## config.mk

```make
export PLATFORM = asap7
export DESIGN_NAME = eval_scheduler
export DESIGN_NICKNAME = d
export VERILOG_FILES = /design/src/rtl/eval_sched_pkg.sv /design/src/rtl/event_fifo.sv /design/src/rtl/eval_scheduler.sv
export SDC_FILE = /design/constraint.sdc
export NUM_CORES = 1
export LEC_CHECK = 0
export BUFFER_PORTS_ARGS = -buffer_cell BUFx3_ASAP7_75t_R
export CORE_MARGIN = 1.2
export CORE_UTILIZATION = 45
export CORNER = TC
export DETAILED_ROUTE_END_ITERATION = 12
export PLACE_DENSITY = 0.7
export SLEW_MARGIN = 20
export SYNTH_ARGS = -nofsm -noshare
export SYNTH_HDL_FRONTEND = slang
export SYNTH_SLANG_ARGS = --single-unit
```

## constraint.sdc

```tcl
# times in ps, capacitances in fF
create_clock -name clk -period 530 [get_ports clk]
set_clock_uncertainty 5 [all_clocks]
set_input_delay 106 -clock clk [delete_from_list [all_inputs] [get_ports clk]]
set_output_delay 106 -clock clk [all_outputs]
set_load 2 [all_outputs]
```

## src/rtl/eval_sched_pkg.sv

```systemverilog
// Shared types and default sizing for the RTLola evaluation scheduler.
// The event record is the unit buffered between arrival and layer stepping.
package eval_sched_pkg;

  localparam int DEF_DATA_W        = 64;
  localparam int DEF_TS_W          = 32;
  localparam int DEF_PERIOD_CYCLES = 50;
  localparam int DEF_NUM_LAYERS    = 4;
  localparam int DEF_QUEUE_DEPTH   = 4;

  typedef enum logic {
    IDLE,
    EVAL
  } sched_state_e;

  // Record layout at default widths; the top re-declares it with its own widths.
  typedef struct packed {
    logic signed [DEF_DATA_W-1:0] data;
    logic [DEF_TS_W-1:0]          ts;
    logic                         has_input;
    logic                         periodic;
  } ev_rec_t;

endpackage

```

## src/rtl/event_fifo.sv

```systemverilog
// Single-clock circular queue of event records with occupancy count.
// A pop and a push in the same cycle are both honoured even when full.
module event_fifo #(
  parameter int  DEPTH = 4,
  parameter type rec_t = logic
) (
  input  logic                   clk,
  input  logic                   rst,
  input  logic                   i_push,
  input  rec_t                   i_data,
  input  logic                   i_pop,
  output rec_t                   o_head,
  output logic                   o_full,
  output logic                   o_empty,
  output logic [$clog2(DEPTH):0] o_count
);

  localparam int PTR_W = $clog2(DEPTH);
  localparam int CNT_W = PTR_W + 1;

  rec_t             r_mem [DEPTH];
  logic [PTR_W-1:0] r_wr_ptr;
  logic [PTR_W-1:0] r_rd_ptr;
  logic [CNT_W-1:0] r_count;
  logic             w_do_push;
  logic             w_do_pop;

  assign o_full    = (r_count == CNT_W'(DEPTH));
  assign o_empty   = (r_count == '0);
  assign o_count   = r_count;
  assign o_head    = r_mem[r_rd_ptr];
  assign w_do_pop  = i_pop & ~o_empty;
  assign w_do_push = i_push & (~o_full | w_do_pop);

  // NOTE: state uses non-blocking assignments so every flop samples pre-edge values.
  always_ff @(posedge clk) begin
    if (!rst) begin
      r_wr_ptr <= '0;
      r_rd_ptr <= '0;
      r_count  <= '0;
    end else begin
      if (w_do_push) r_wr_ptr <= r_wr_ptr + 1'b1;
      if (w_do_pop)  r_rd_ptr <= r_rd_ptr + 1'b1;
      r_count <= r_count + CNT_W'(w_do_push) - CNT_W'(w_do_pop);
    end
  end

  // NOTE: storage is not reset; an entry is only read after it has been written.
  always_ff @(posedge clk) begin
    if (w_do_push) r_mem[r_wr_ptr] <= i_data;
  end

endmodule

```

## src/rtl/eval_scheduler.sv

```systemverilog
// Front-end sequencer: merges input arrivals and periodic ticks into timestamped
// events, queues them, and steps the evaluation layers one per cycle per event.
module eval_scheduler
  import eval_sched_pkg::*;
#(
  parameter int DATA_W        = DEF_DATA_W,
  parameter int TS_W          = DEF_TS_W,
  parameter int PERIOD_CYCLES = DEF_PERIOD_CYCLES,
  parameter int NUM_LAYERS    = DEF_NUM_LAYERS,
  parameter int QUEUE_DEPTH   = DEF_QUEUE_DEPTH
) (
  input  logic                     clk,
  input  logic                     rst,
  input  logic                     en,
  input  logic signed [DATA_W-1:0] input_0,
  input  logic                     new_input_0,
  output logic                     q_push,
  output logic                     q_push_valid,
  output logic                     q_pop,
  output logic                     q_pop_valid,
  output logic signed [DATA_W-1:0] ev_data,
  output logic [TS_W-1:0]          ev_ts,
  output logic                     pacing_event,
  output logic                     pacing_periodic,
  output logic [NUM_LAYERS-1:0]    layer_en,
  output logic                     eval_busy,
  output logic                     eval_done,
  output logic                     overflow
);

  localparam int PER_W = $clog2(PERIOD_CYCLES);
  localparam int IDX_W = (NUM_LAYERS > 1) ? $clog2(NUM_LAYERS) : 1;
  localparam int CNT_W = $clog2(QUEUE_DEPTH) + 1;

  typedef struct packed {
    logic signed [DATA_W-1:0] data;
    logic [TS_W-1:0]          ts;
    logic                     has_input;
    logic                     periodic;
  } event_t;

  sched_state_e          r_state;
  sched_state_e          w_state_nxt;
  logic [IDX_W-1:0]      r_idx;
  logic [IDX_W-1:0]      w_idx_nxt;
  logic [TS_W-1:0]       r_ts;
  logic [PER_W-1:0]      r_per;
  logic                  r_overflow;
  logic signed [DATA_W-1:0] r_ev_data;
  logic [TS_W-1:0]       r_ev_ts;
  logic                  r_pacing_event;
  logic                  r_pacing_periodic;

  logic                  w_run;
  logic                  w_tick;
  logic                  w_push_req;
  logic                  w_push_ok;
  logic                  w_pop;
  logic                  w_done;
  logic [NUM_LAYERS-1:0] w_layer_en;
  logic                  w_full;
  logic                  w_empty;
  logic [CNT_W-1:0]      w_count;
  event_t                w_rec;
  event_t                w_head;

  assign w_run      = rst & en;
  assign w_tick     = (r_per == PER_W'(PERIOD_CYCLES - 1));
  assign w_push_req = w_run & (new_input_0 | w_tick);
  assign w_push_ok  = w_push_req & (~w_full | w_pop);

  // A coincident input and tick share one record.
  always_comb begin
    w_rec           = '0;
    w_rec.data      = new_input_0 ? input_0 : '0;
    w_rec.ts        = r_ts;
    w_rec.has_input = new_input_0;
    w_rec.periodic  = w_tick;
  end

  event_fifo #(
    .DEPTH (QUEUE_DEPTH),
    .rec_t (event_t)
  ) u_fifo (
    .clk     (clk),
    .rst     (rst),
    .i_push  (w_push_ok),
    .i_data  (w_rec),
    .i_pop   (w_pop),
    .o_head  (w_head),
    .o_full  (w_full),
    .o_empty (w_empty),
    .o_count (w_count)
  );

  always_ff @(posedge clk) begin
    if (!rst) begin
      r_state <= IDLE;
      r_idx   <= '0;
    end else if (en) begin
      r_state <= w_state_nxt;
      r_idx   <= w_idx_nxt;
    end
  end

  // NOTE: every output of this block gets a default first so no latch is inferred.
  always_comb begin
    w_state_nxt = r_state;
    w_idx_nxt   = r_idx;
    w_pop       = 1'b0;
    w_done      = 1'b0;
    w_layer_en  = '0;
    case (r_state)
      IDLE: begin
        if (!w_empty) begin
          w_pop       = w_run;
          w_state_nxt = EVAL;
          w_idx_nxt   = '0;
        end
      end
      EVAL: begin
        w_layer_en = NUM_LAYERS'(1) << r_idx;
        if (r_idx == IDX_W'(NUM_LAYERS - 1)) begin
          w_done      = w_run;
          w_state_nxt = IDLE;
        end else begin
          w_idx_nxt = r_idx + 1'b1;
        end
      end
      default: w_state_nxt = IDLE;
    endcase
  end

  always_ff @(posedge clk) begin
    if (!rst) begin
      r_ts              <= '0;
      r_per             <= '0;
      r_overflow        <= 1'b0;
      r_ev_data         <= '0;
      r_ev_ts           <= '0;
      r_pacing_event    <= 1'b0;
      r_pacing_periodic <= 1'b0;
    end else if (en) begin
      r_ts  <= r_ts + 1'b1;
      r_per <= w_tick ? '0 : r_per + 1'b1;
      if (w_push_req && !w_push_ok) r_overflow <= 1'b1;
      if (w_pop) begin
        r_ev_data         <= w_head.data;
        r_ev_ts           <= w_head.ts;
        r_pacing_event    <= w_head.has_input;
        r_pacing_periodic <= w_head.periodic;
      end
    end
  end

  always_ff @(posedge clk) begin
    if (rst) assert (w_count <= CNT_W'(QUEUE_DEPTH));
  end

  assign q_push          = w_push_req;
  assign q_push_valid    = w_push_ok;
  assign q_pop           = w_pop;
  assign q_pop_valid     = w_pop;
  assign ev_data         = r_ev_data;
  assign ev_ts           = r_ev_ts;
  assign pacing_event    = r_pacing_event;
  assign pacing_periodic = r_pacing_periodic;
  assign layer_en        = w_layer_en;
  assign eval_busy       = (r_state != IDLE);
  assign eval_done       = w_done;
  assign overflow        = r_overflow;

endmodule

```

==> results.toml, run 1 <==
[run_status]
status = "finished clean"

[clock_tree]
root_buffer = "BUFx8"
cts_tree = "built"
holdBufCountCts = 0
clockBufferDepth = 3
clock_latency_ps = 105
cts_sinks = 539
postCtsSetupRepairBufs = 0
numCtsBuffers = 29
cts_max_level = 1
clk_pin_slew_worst_paths_ps = 22
cts_resized = 0

[sta]
max_freq_mhz = 2148
finalSetupTns_ps = 0
fin_crit_ps = 465.5
worstMarginPinSlew_ps = 267.0
fin_crit_sh_pct = 87.84
rsz0062_at_grt = "false"
slew_viol_final = 0
final-hold-violation-count = 0
worst_hold_slack_ps = 22.01
setup_violations = 0
slew_headroom_pct = 16.57

[place]
place_congestion = 0.5536
dp_hpwl_um = 4735
port_buffers = 176

[final_layout]
final_util_pct = 48.34
drive_gt1_share_pct = 28.02
area_growth_pct = 6.033
antenna_cells = 0
fin_nets = 2856

[critical_path]
critPathTopFamily = "simple AND/OR/NAND/NOR gates"
critPathCaptureType = "primary output"
cp.depth = 4
cp.arrival_ps = 355
reg2reg_depth = 7
path_max_fanout = 23
required_ps = 419
crit_chain = "AND3x1 > NAND2x1 > INVx3 > BUFx3"
max_stage_delay_ps = 65
crit_type = "flop to primary output"
critPathSlowestCell = "DFFHQNx1"
critPathBufInv = 2
cp-start-kind = "flop"

[power]
power_uw = 3243
combPwrFrac_pct = 20.2
p_seq_share_pct = 51.4
ir_drop_mv = 3.536
powerDensity_nw_per_um2 = 8590
p_leak_uw = 0.3767
power_switching_uw = 875.3
p_int_uw = 2367
p_sw_share_pct = 26.99
clkPwrFrac_pct = 28.4

[floorplanning]
initial_core_util_pct = 45.59
die_x_um = 30.53
fp.dieH_um = 30.53
num_rows = 103
core_area_um2 = 780.9
dieArea_um2 = 931.9
io_pins = 177

[yosys]
ys_types = 30
yosys_register_bits = 539
avgSynthCellArea_um2 = 0.1272
syn_inst = 2798
seq_area_frac_synth_pct = 44.15
synthesis.nets = 2867
netlist_area_um2 = 356.0
yosys_warnings = 1

[drt]
routedWlPerCell_um = 2.647
wl_um = 8117
first_iter_violations = 590
post-route-drc-count = 0
firstDrtPassIters = 4
wl_m3_um = 3970
wl_m4_um = 865
postRouteAntennaNets = 0
vias_per_cell = 8.096
wl_m2_um = 3131
vias = 24830

[flow_run]
max_cap_violations = 0

[hold_path]
hold_path.class = "primary input to flop"
whs_path_depth = 2

[global_route]
grt_util_all_layers_pct = 10.13
grt_pass1_wl_um = 12350
grt_max_degree = 154
grt_pass1_vias = 22860
globalRouteOverflowTotal = 0
-- synth_stat cells --
| cell | n | area, um2 |
|---|---|---|
| XNOR2x2 | 4 | 0.6415 |
| BUFx3 | 30 | 2.624 |
| AND3x1 | 150 | 13.12 |
| AND2x2 | 180 | 15.75 |
| OR4x1 | 14 | 1.429 |
| OA31x2 | 3 | 0.6561 |
| NAND3x2 | 1 | 0.2916 |
| XOR2x2 | 23 | 3.689 |
| NOR2x1 | 110 | 9.623 |
| BUFx6f | 3 | 0.4374 |
| BUFx4f | 1 | 0.1166 |
| AND2x4 | 1 | 0.1458 |
| NAND2x1 | 267 | 23.36 |
| OR5x1 | 9 | 1.050 |
| DFFHQNx1 | 539 | 157.2 |
| AND5x2 | 1 | 0.2916 |
| INVx1 | 287 | 12.55 |
| OA21x2 | 118 | 12.04 |
| BUFx2 | 221 | 16.11 |
| OR2x2 | 4 | 0.3499 |
| AOI211x1 | 1 | 0.1750 |
| AO21x1 | 302 | 26.42 |
| NAND3x1 | 1 | 0.1604 |
| AOI21x1 | 137 | 15.98 |
| OAI21x1 | 18 | 2.100 |
| OA211x2 | 179 | 20.88 |
| FAx1 | 1 | 0.2041 |
| AND4x1 | 116 | 11.84 |
| NOR3x1 | 1 | 0.1604 |
| OR3x1 | 76 | 6.648 |
-- cells by family after synthesis --
group                    synth area share, %
flip-flops                             44.15
buffers and inverters                  8.944
AO/OA/AOI/OAI                          21.98
AND/OR/NAND/NOR                        23.65
adder cells (fa/ha/maj)              0.05733
XOR/XNOR                               1.216
-- area by class of cell --
type / instances / area (um2)
Fill cell: 3749 / 403.4
Multi-Input combinational cell: 1717 / 167.0
Clock inverter: 7 / 0.9623
Inverter: 287 / 12.66
Clock buffer: 46 / 12.20
Tap cell: 258 / 7.523
Sequential cell: 539 / 157.3
Timing Repair Buffer: 213 / 19.86
-- worst paths after layout --
path,start,endpoint,slack (ps)
setup / recovery,eval_busy,q_pop,64
hold / removal,en,eval_busy,22
setup reg to reg,u_fifo.r_wr_ptr[1],u_fifo.r_mem[0][84],71
hold reg to reg,u_fifo.r_mem[3][25],u_fifo.r_mem[3][25],47
-- state kept, by name, summed over array words and instances (netlist names) --
name             cells
u_fifo.r_mem       392
ev_data             64
ev_ts               32
r_ts                32
r_per                6
u_fifo.o_count       3
r_idx                2
u_fifo.r_rd_ptr      2
u_fifo.r_wr_ptr      2
eval_busy            1
overflow             1
pacing_event         1
pacing_periodic      1
-- power groups by stage --
stage	Combinational (uW)	Sequential [uW]	Clock, uW
after global placement	644	1710	0
after global routing	689	1670	958
after CTS	656	1670	925
after floorplan	562	1690	0
after detailed placement	653	1710	0
final	657	1670	921
-- metrics by stage --
step                setup WS, ps  cells  cell area [um2]
floorplan                  94.77   2798            356.0
global placement           52.74   3014            364.3
detailed placement         47.02   3014            364.3
CTS                        68.28   3067            377.5
global route               56.29   3067            377.5
finish                     64.46   3067            377.5
-- metal layers --
layer / up-vias / track usage [%] / part of all wire [%]
M7: - / 0 / 0
M6: 0 / 0 / 0
M5: 0 / 1.253 / 1.8
M4: 167 / 1.971 / 11
M3: 1568 / 21.23 / 49
M2: 13790 / 24.56 / 39
M1: 9307 / - / -
-- layout by cell type (no fill, tap or decap), types with 5 or more instances in the layout --
master    synthesis  final
AND3x1          150    150
AND4x1          116    116
BUFx16f           0     26
OR5x1             9      9
BUFx10            0     12
AO21x1          302    302
OR4x1            14     14
AND2x2          180    180
BUFx4f            1      5
OR3x1            76     76
AOI21x1         137    137
XOR2x2           23     23
BUFx3            30    198
NOR2x1          110    110
OA21x2          118    118
NAND2x1         267    267
BUFx6f            3      9
OAI21x1          18     18
INVx1           287    284
OA211x2         179    179
DFFHQNx1        539    535
No activity file was read; power rests on OpenSTA's default activity.
==> inputs of run 2 (changes only) <==
--- a/config.mk
+++ b/config.mk
@@ -7,10 +7,10 @@
 export LEC_CHECK = 0
 export BUFFER_PORTS_ARGS = -buffer_cell BUFx3_ASAP7_75t_R
 export CORE_MARGIN = 1.2
-export CORE_UTILIZATION = 45
+export CORE_UTILIZATION = 50
 export CORNER = TC
 export DETAILED_ROUTE_END_ITERATION = 12
-export PLACE_DENSITY = 0.7
+export PLACE_DENSITY = 0.76
 export SLEW_MARGIN = 20
 export SYNTH_ARGS = -nofsm -noshare
 export SYNTH_HDL_FRONTEND = slang
==> results.toml, run 2 (same netlist as run 1, synthesis figures left out) <==
[drt]
first_iter_violations = 606
firstDrtPassIters = 4
routedWlPerCell_um = 2.606
postRouteAntennaNets = 0
vias_per_cell = 8.124
wl_um = 7966
post-route-drc-count = 0
vias = 24830

[floorplanning]
die_x_um = 29.08
initial_core_util_pct = 50.54
num_rows = 98
dieArea_um2 = 845.8
core_area_um2 = 704.4
io_pins = 177
fp.dieH_um = 29.08

[clock_tree]
cts_tree = "built"
clock_latency_ps = 104
clockBufferDepth = 3
cts_resized = 0
numCtsBuffers = 29
cts_sinks = 539
postCtsSetupRepairBufs = 0
clk_pin_slew_worst_paths_ps = 17
cts_max_level = 1
holdBufCountCts = 0
root_buffer = "BUFx8"

[power]
power_switching_uw = 875.5
p_sw_share_pct = 26.74
p_int_uw = 2399
ir_drop_mv = 5.192
powerDensity_nw_per_um2 = 8641
p_seq_share_pct = 50.8
clkPwrFrac_pct = 29.1
combPwrFrac_pct = 20.1
p_leak_uw = 0.3819

[global_route]
grt_max_degree = 154
globalRouteOverflowTotal = 0
grt_pass1_vias = 22640
grt_util_all_layers_pct = 10.86
grt_pass1_wl_um = 12200

[final_layout]
area_growth_pct = 6.446
largest_reg_flops = 392
fin_nets = 2859
fill_cells = 3407
final_util_pct = 53.80
top_register = "u_fifo.r_mem"
final_common_cell = "DFFHQNx1"
final_cell_mix = "535 x DFFHQNx1, 302 x AO21x1, 284 x INVx1, 267 x NAND2x1, 198 x BUFx3"
drive_gt1_share_pct = 28.07
antenna_cells = 0

[sta]
finalSetupTns_ps = 0
fin_crit_ps = 467.4
worstMarginPinSlew_ps = 295.7
slew_headroom_pct = 7.586
fin_crit_sh_pct = 88.19
max_freq_mhz = 2140
final-hold-violation-count = 0
setup_violations = 0
rsz0062_at_grt = "false"
slew_viol_final = 0

[critical_path]
reg2reg_depth = 6
cp.arrival_ps = 356
path_max_fanout = 31
timing.rr.end = "u_fifo.r_mem[3][56]"
required_ps = 419
cp-start-kind = "flop"
critPathCaptureType = "primary output"
r2r-start = "u_fifo.r_wr_ptr[1]"
crit_type = "flop to primary output"
r2r_slack_ps = 84

[hold_path]
hp-start = "en"
hold_path.class = "primary input to flop"
whs_path_depth = 2
hold_end = "eval_busy"

[place]
port_buffers = 176
dp_hpwl_um = 4708
place_congestion = 0.5499

[flow_run]
max_cap_violations = 0

[run_status]
status = "finished clean"
==> run 2: cell types whose count changed in the layout (fill, tap and decap cells not counted), sizes merged <==
cell	delta
INV	-4
BUF	+6
==> run 2: worst max-delay path: stages, from the launching register on <==
cell and delay [ps]:
DFFHQNx1 62, AND3x1 58, NAND2x1 35, INVx3 45, BUFx3 37
==> run 2: stage by stage <==
stage / setup slack, ps / power [uW] / hold slack [ps] / instances / instance area [um2]
global route: 44.42 / 3348 / 20.91 / 3057 / 379.0
CTS: 57.75 / 3275 / 19.42 / 3054 / 377.7
global placement: 67.37 / 2348 / 46.45 / 3002 / 364.0
floorplan: 94.77 / 2247 / 45.25 / 2798 / 356.0
detailed placement: 65.83 / 2361 / 47.10 / 3002 / 364.0
finish: 62.61 / 3275 / 27.53 / 3057 / 379.0
==> run 2: worst max path at each step <==
stage	slack [ps]	start	depth (start not counted)	end
detailed placement	66	en	8	ev_data[28]
finish	63	eval_busy	4	q_pop_valid
global placement	67	en	8	ev_ts[31]
global route	44	eval_busy	4	q_pop_valid
floorplan	95	rst	11	u_fifo.o_count[2]
CTS	58	eval_busy	4	q_pop_valid
==> run 2: cell type report <==
type / instances / area, um2 / share of cell area, %
inverters: 287 / 12.66 / 3.339
multi-input cells: 1717 / 167.0 / 44.07
repair buffers: 216 / 21.17 / 5.586
flip-flops and latches: 539 / 157.3 / 41.51
well taps: 246 / 7.173 / 1.893
clock inverters: 3 / 0.5832 / 0.1539
clock buffers: 49 / 13.09 / 3.455
==> run 2: routing by layer <==
metal / wire [um] / share of wire [%] / vias up / GRT usage (%)
M1: - / - / 9312 / -
M2: 2974 / 37 / 13670 / 26.09
M3: 3931 / 49 / 1684 / 22.78
M4: 906 / 11 / 170 / 2.231
M5: 154 / 1.9 / 0 / 1.493
M6: 0 / 0 / 0 / 0
M7: 0 / 0 / - / 0
==> run 2: power by group through the flow <==
stage / Combinational (uW) / Sequential (uW) / Clock (uW)
final: 659 / 1660 / 953
after detailed placement: 654 / 1710 / 0
after floorplan: 562 / 1690 / 0
after CTS: 657 / 1670 / 953
after global placement: 644 / 1700 / 0
after global routing: 692 / 1670 / 987
==> inputs of run 3 (changes only) <==
--- a/config.mk
+++ b/config.mk
@@ -5,12 +5,13 @@
 export SDC_FILE = /design/constraint.sdc
 export NUM_CORES = 1
 export LEC_CHECK = 0
+export ABC_AREA = 1
 export BUFFER_PORTS_ARGS = -buffer_cell BUFx3_ASAP7_75t_R
 export CORE_MARGIN = 1.2
 export CORE_UTILIZATION = 50
 export CORNER = TC
 export DETAILED_ROUTE_END_ITERATION = 12
-export PLACE_DENSITY = 0.76
+export PLACE_DENSITY = 0.75
 export SLEW_MARGIN = 20
 export SYNTH_ARGS = -nofsm -noshare
 export SYNTH_HDL_FRONTEND = slang
==> results.toml, run 3 <==
[run_status]
status = "finished clean"

[yosys]
yosysMostFrequentCell = "INVx1"
seq_area_frac_synth_pct = 35.51
synthesis.nets = 3580
synth_common_cells = "551 x INVx1, 539 x DFFHQNx1, 537 x NAND2x1, 411 x OAI21x1, 400 x NAND3x1"
yosys.area.top_type_share_pct = 35.51
synth-async-reset-ratio_pct = 0
netlist_area_um2 = 442.6
synth.largest_area_cell = "DFFHQNx1"
syn_inst = 3511
avgSynthCellArea_um2 = 0.1261
synthFlopType = "DFFHQNx1"
yosys_register_bits = 539
yosys-top-cells-area = "DFFHQNx1 36%, NAND3x1 14%, OAI21x1 11%"
ys_types = 31
yosys_warnings = 1

[drt]
first_iter_violations = 495
vias = 28340
wl_um = 8898
firstDrtPassIters = 6
routedWlPerCell_um = 2.340
vias_per_cell = 7.454
post-route-drc-count = 0
postRouteAntennaNets = 0

[place]
dpl_worst_slack_ps = 79.47
dp_hpwl_um = 5185
place_congestion = 0.5334
port_buffers = 176

[critical_path]
r2r-start = "r_per[0]"
reg2reg_depth = 8
critPathSlowestCell = "NAND2x2"
r2r_slack_ps = 159
cpMostUsedCell = "BUFx3"
cp-start-kind = "primary input"
required_ps = 419
cp.arrival_ps = 319
timing.rr.end = "u_fifo.r_mem[0][36]"
path_max_fanout = 48
crit_chain = "BUFx3 > NAND2x2 > INVx2 > NAND2x1 > NOR2x1 > BUFx10 > BUFx3"
cp-startpoint = "en"
crit_type = "primary input to primary output"
critPathCaptureType = "primary output"
max_stage_delay_ps = 39

[hold_path]
hold_path.class = "primary input to flop"
hold_end = "u_fifo.r_mem[2][1]"
hp-start = "new_input_0"
whs_path_depth = 3

[clock_tree]
cts_tree = "built"
clk_pin_slew_worst_paths_ps = 18
postCtsSetupRepairBufs = 0
holdBufCountCts = 0
cts_max_level = 1
cts_resized = 0
cts_sinks = 539
clock_latency_ps = 108
root_buffer = "BUFx8"
numCtsBuffers = 30
clockBufferDepth = 3

[global_route]
grt_pass1_vias = 26420
globalRouteOverflowTotal = 0
grt_max_degree = 172
grt_util_all_layers_pct = 10.20
grt_pass1_wl_um = 13890

[power]
p_seq_share_pct = 46.9
combPwrFrac_pct = 24.3
powerDensity_nw_per_um2 = 6658
power_uw = 3097
p_leak_uw = 0.4107
p_int_uw = 2160
power_switching_uw = 937.2
ir_drop_mv = 3.181
clkPwrFrac_pct = 28.8
p_sw_share_pct = 30.26

[final_layout]
fill_cells = 4455
largest_reg_flops = 392
final_common_cell = "INVx1"
top_register = "u_fifo.r_mem"
antenna_cells = 0
drive_gt1_share_pct = 14.96
area_growth_pct = 5.092
final_util_pct = 53.22
final_cell_mix = "543 x INVx1, 537 x NAND2x1, 537 x DFFHQNx1, 411 x OAI21x1, 400 x NAND3x1"
fin_nets = 3576

[sta]
fin_ws_ps = 100.3
fin_crit_sh_pct = 81.08
max_freq_mhz = 2327
slew_viol_final = 0
slew_headroom_pct = 20.24
setup_violations = 0
finalSetupTns_ps = 0
fin_crit_ps = 429.7
rsz0062_at_grt = "false"
final-hold-violation-count = 0
worstMarginPinSlew_ps = 255.2

[floorplanning]
core_area_um2 = 874.1
num_rows = 109
io_pins = 177
fp.dieH_um = 32.15
initial_core_util_pct = 50.64
dieArea_um2 = 1034
die_x_um = 32.15

[flow_run]
max_cap_violations = 0
[run 3: cell count changes after synthesis, sizes merged, moves of 40 or more]
cell,before,now
OAI21,18,411
OA211,179,3
AND2,181,112
AND3,150,59
NAND3,2,400
OA21,118,68
AOI211,1,41
OR3,76,6
INV,287,553
AOI21,137,80
NOR2,110,54
AND4,116,7
NAND2,267,539
[run 3: logic make-up after synthesis]
group | after synthesis | synth area share, %
AOI/OAI and AO/OA | 945 | 23.34
xor gates and xnor gates | 3 | 0.1087
adders and majority gates | 1 | 0.04611
buffers and inverters | 832 | 10.55
DFF | 539 | 35.51
and+or+nand+nor | 1191 | 30.44
[run 3: critical path: cells and delay by family]
kind,cells,cell delay (ps)
buffers and inverters,4,119
and+or+nand+nor,3,75
[run 3: routing by layer]
metal | track usage [%] | wire, um
M5 | 1.240 | 161
M2 | 24.93 | 3545
M6 | 0 | 4
M3 | 21.60 | 4404
M4 | 1.492 | 784
M7 | 0 | 0
[run 3: cell type report]
type / count / area, um2 / share of cell area (%)
flip-flops and latches: 539 / 157.2 / 33.80
multi-input cells: 2140 / 238.8 / 51.33
well taps: 273 / 7.961 / 1.711
repair buffers: 243 / 24.52 / 5.272
clock buffers: 50 / 11.85 / 2.548
inverters: 553 / 24.52 / 5.272
clock inverters: 4 / 0.3353 / 0.07209
[run 3: worst max-delay path by stage]
stage | to | slack (ps) | depth (start not counted)
CTS | q_push_valid | 89 | 5
finish | q_pop_valid | 100 | 7
global route | q_push_valid | 84 | 5
floorplan | q_pop_valid | 80 | 9
global placement | u_fifo.r_mem[0][39] | 85 | 11
detailed placement | u_fifo.r_mem[1][39] | 79 | 11
[run 3: power by group through the flow]
stage               registers [uW]  logic, uW  clock network [uW]
detailed placement            1500        754                   0
global route                  1460        790                 928
CTS                           1460        756                 894
finish                        1450        752                 891
floorplan                     1490        633                   0
global placement              1500        749                   0
[run 3: metrics by stage]
stage,cells,hold WS [ps],cell area (um2)
finish,3802,38.84,465.2
global route,3802,35.01,465.2
CTS,3802,35.57,465.2
detailed placement,3748,52.92,453.0
global placement,3748,53.35,453.0
floorplan,3511,51.50,442.6
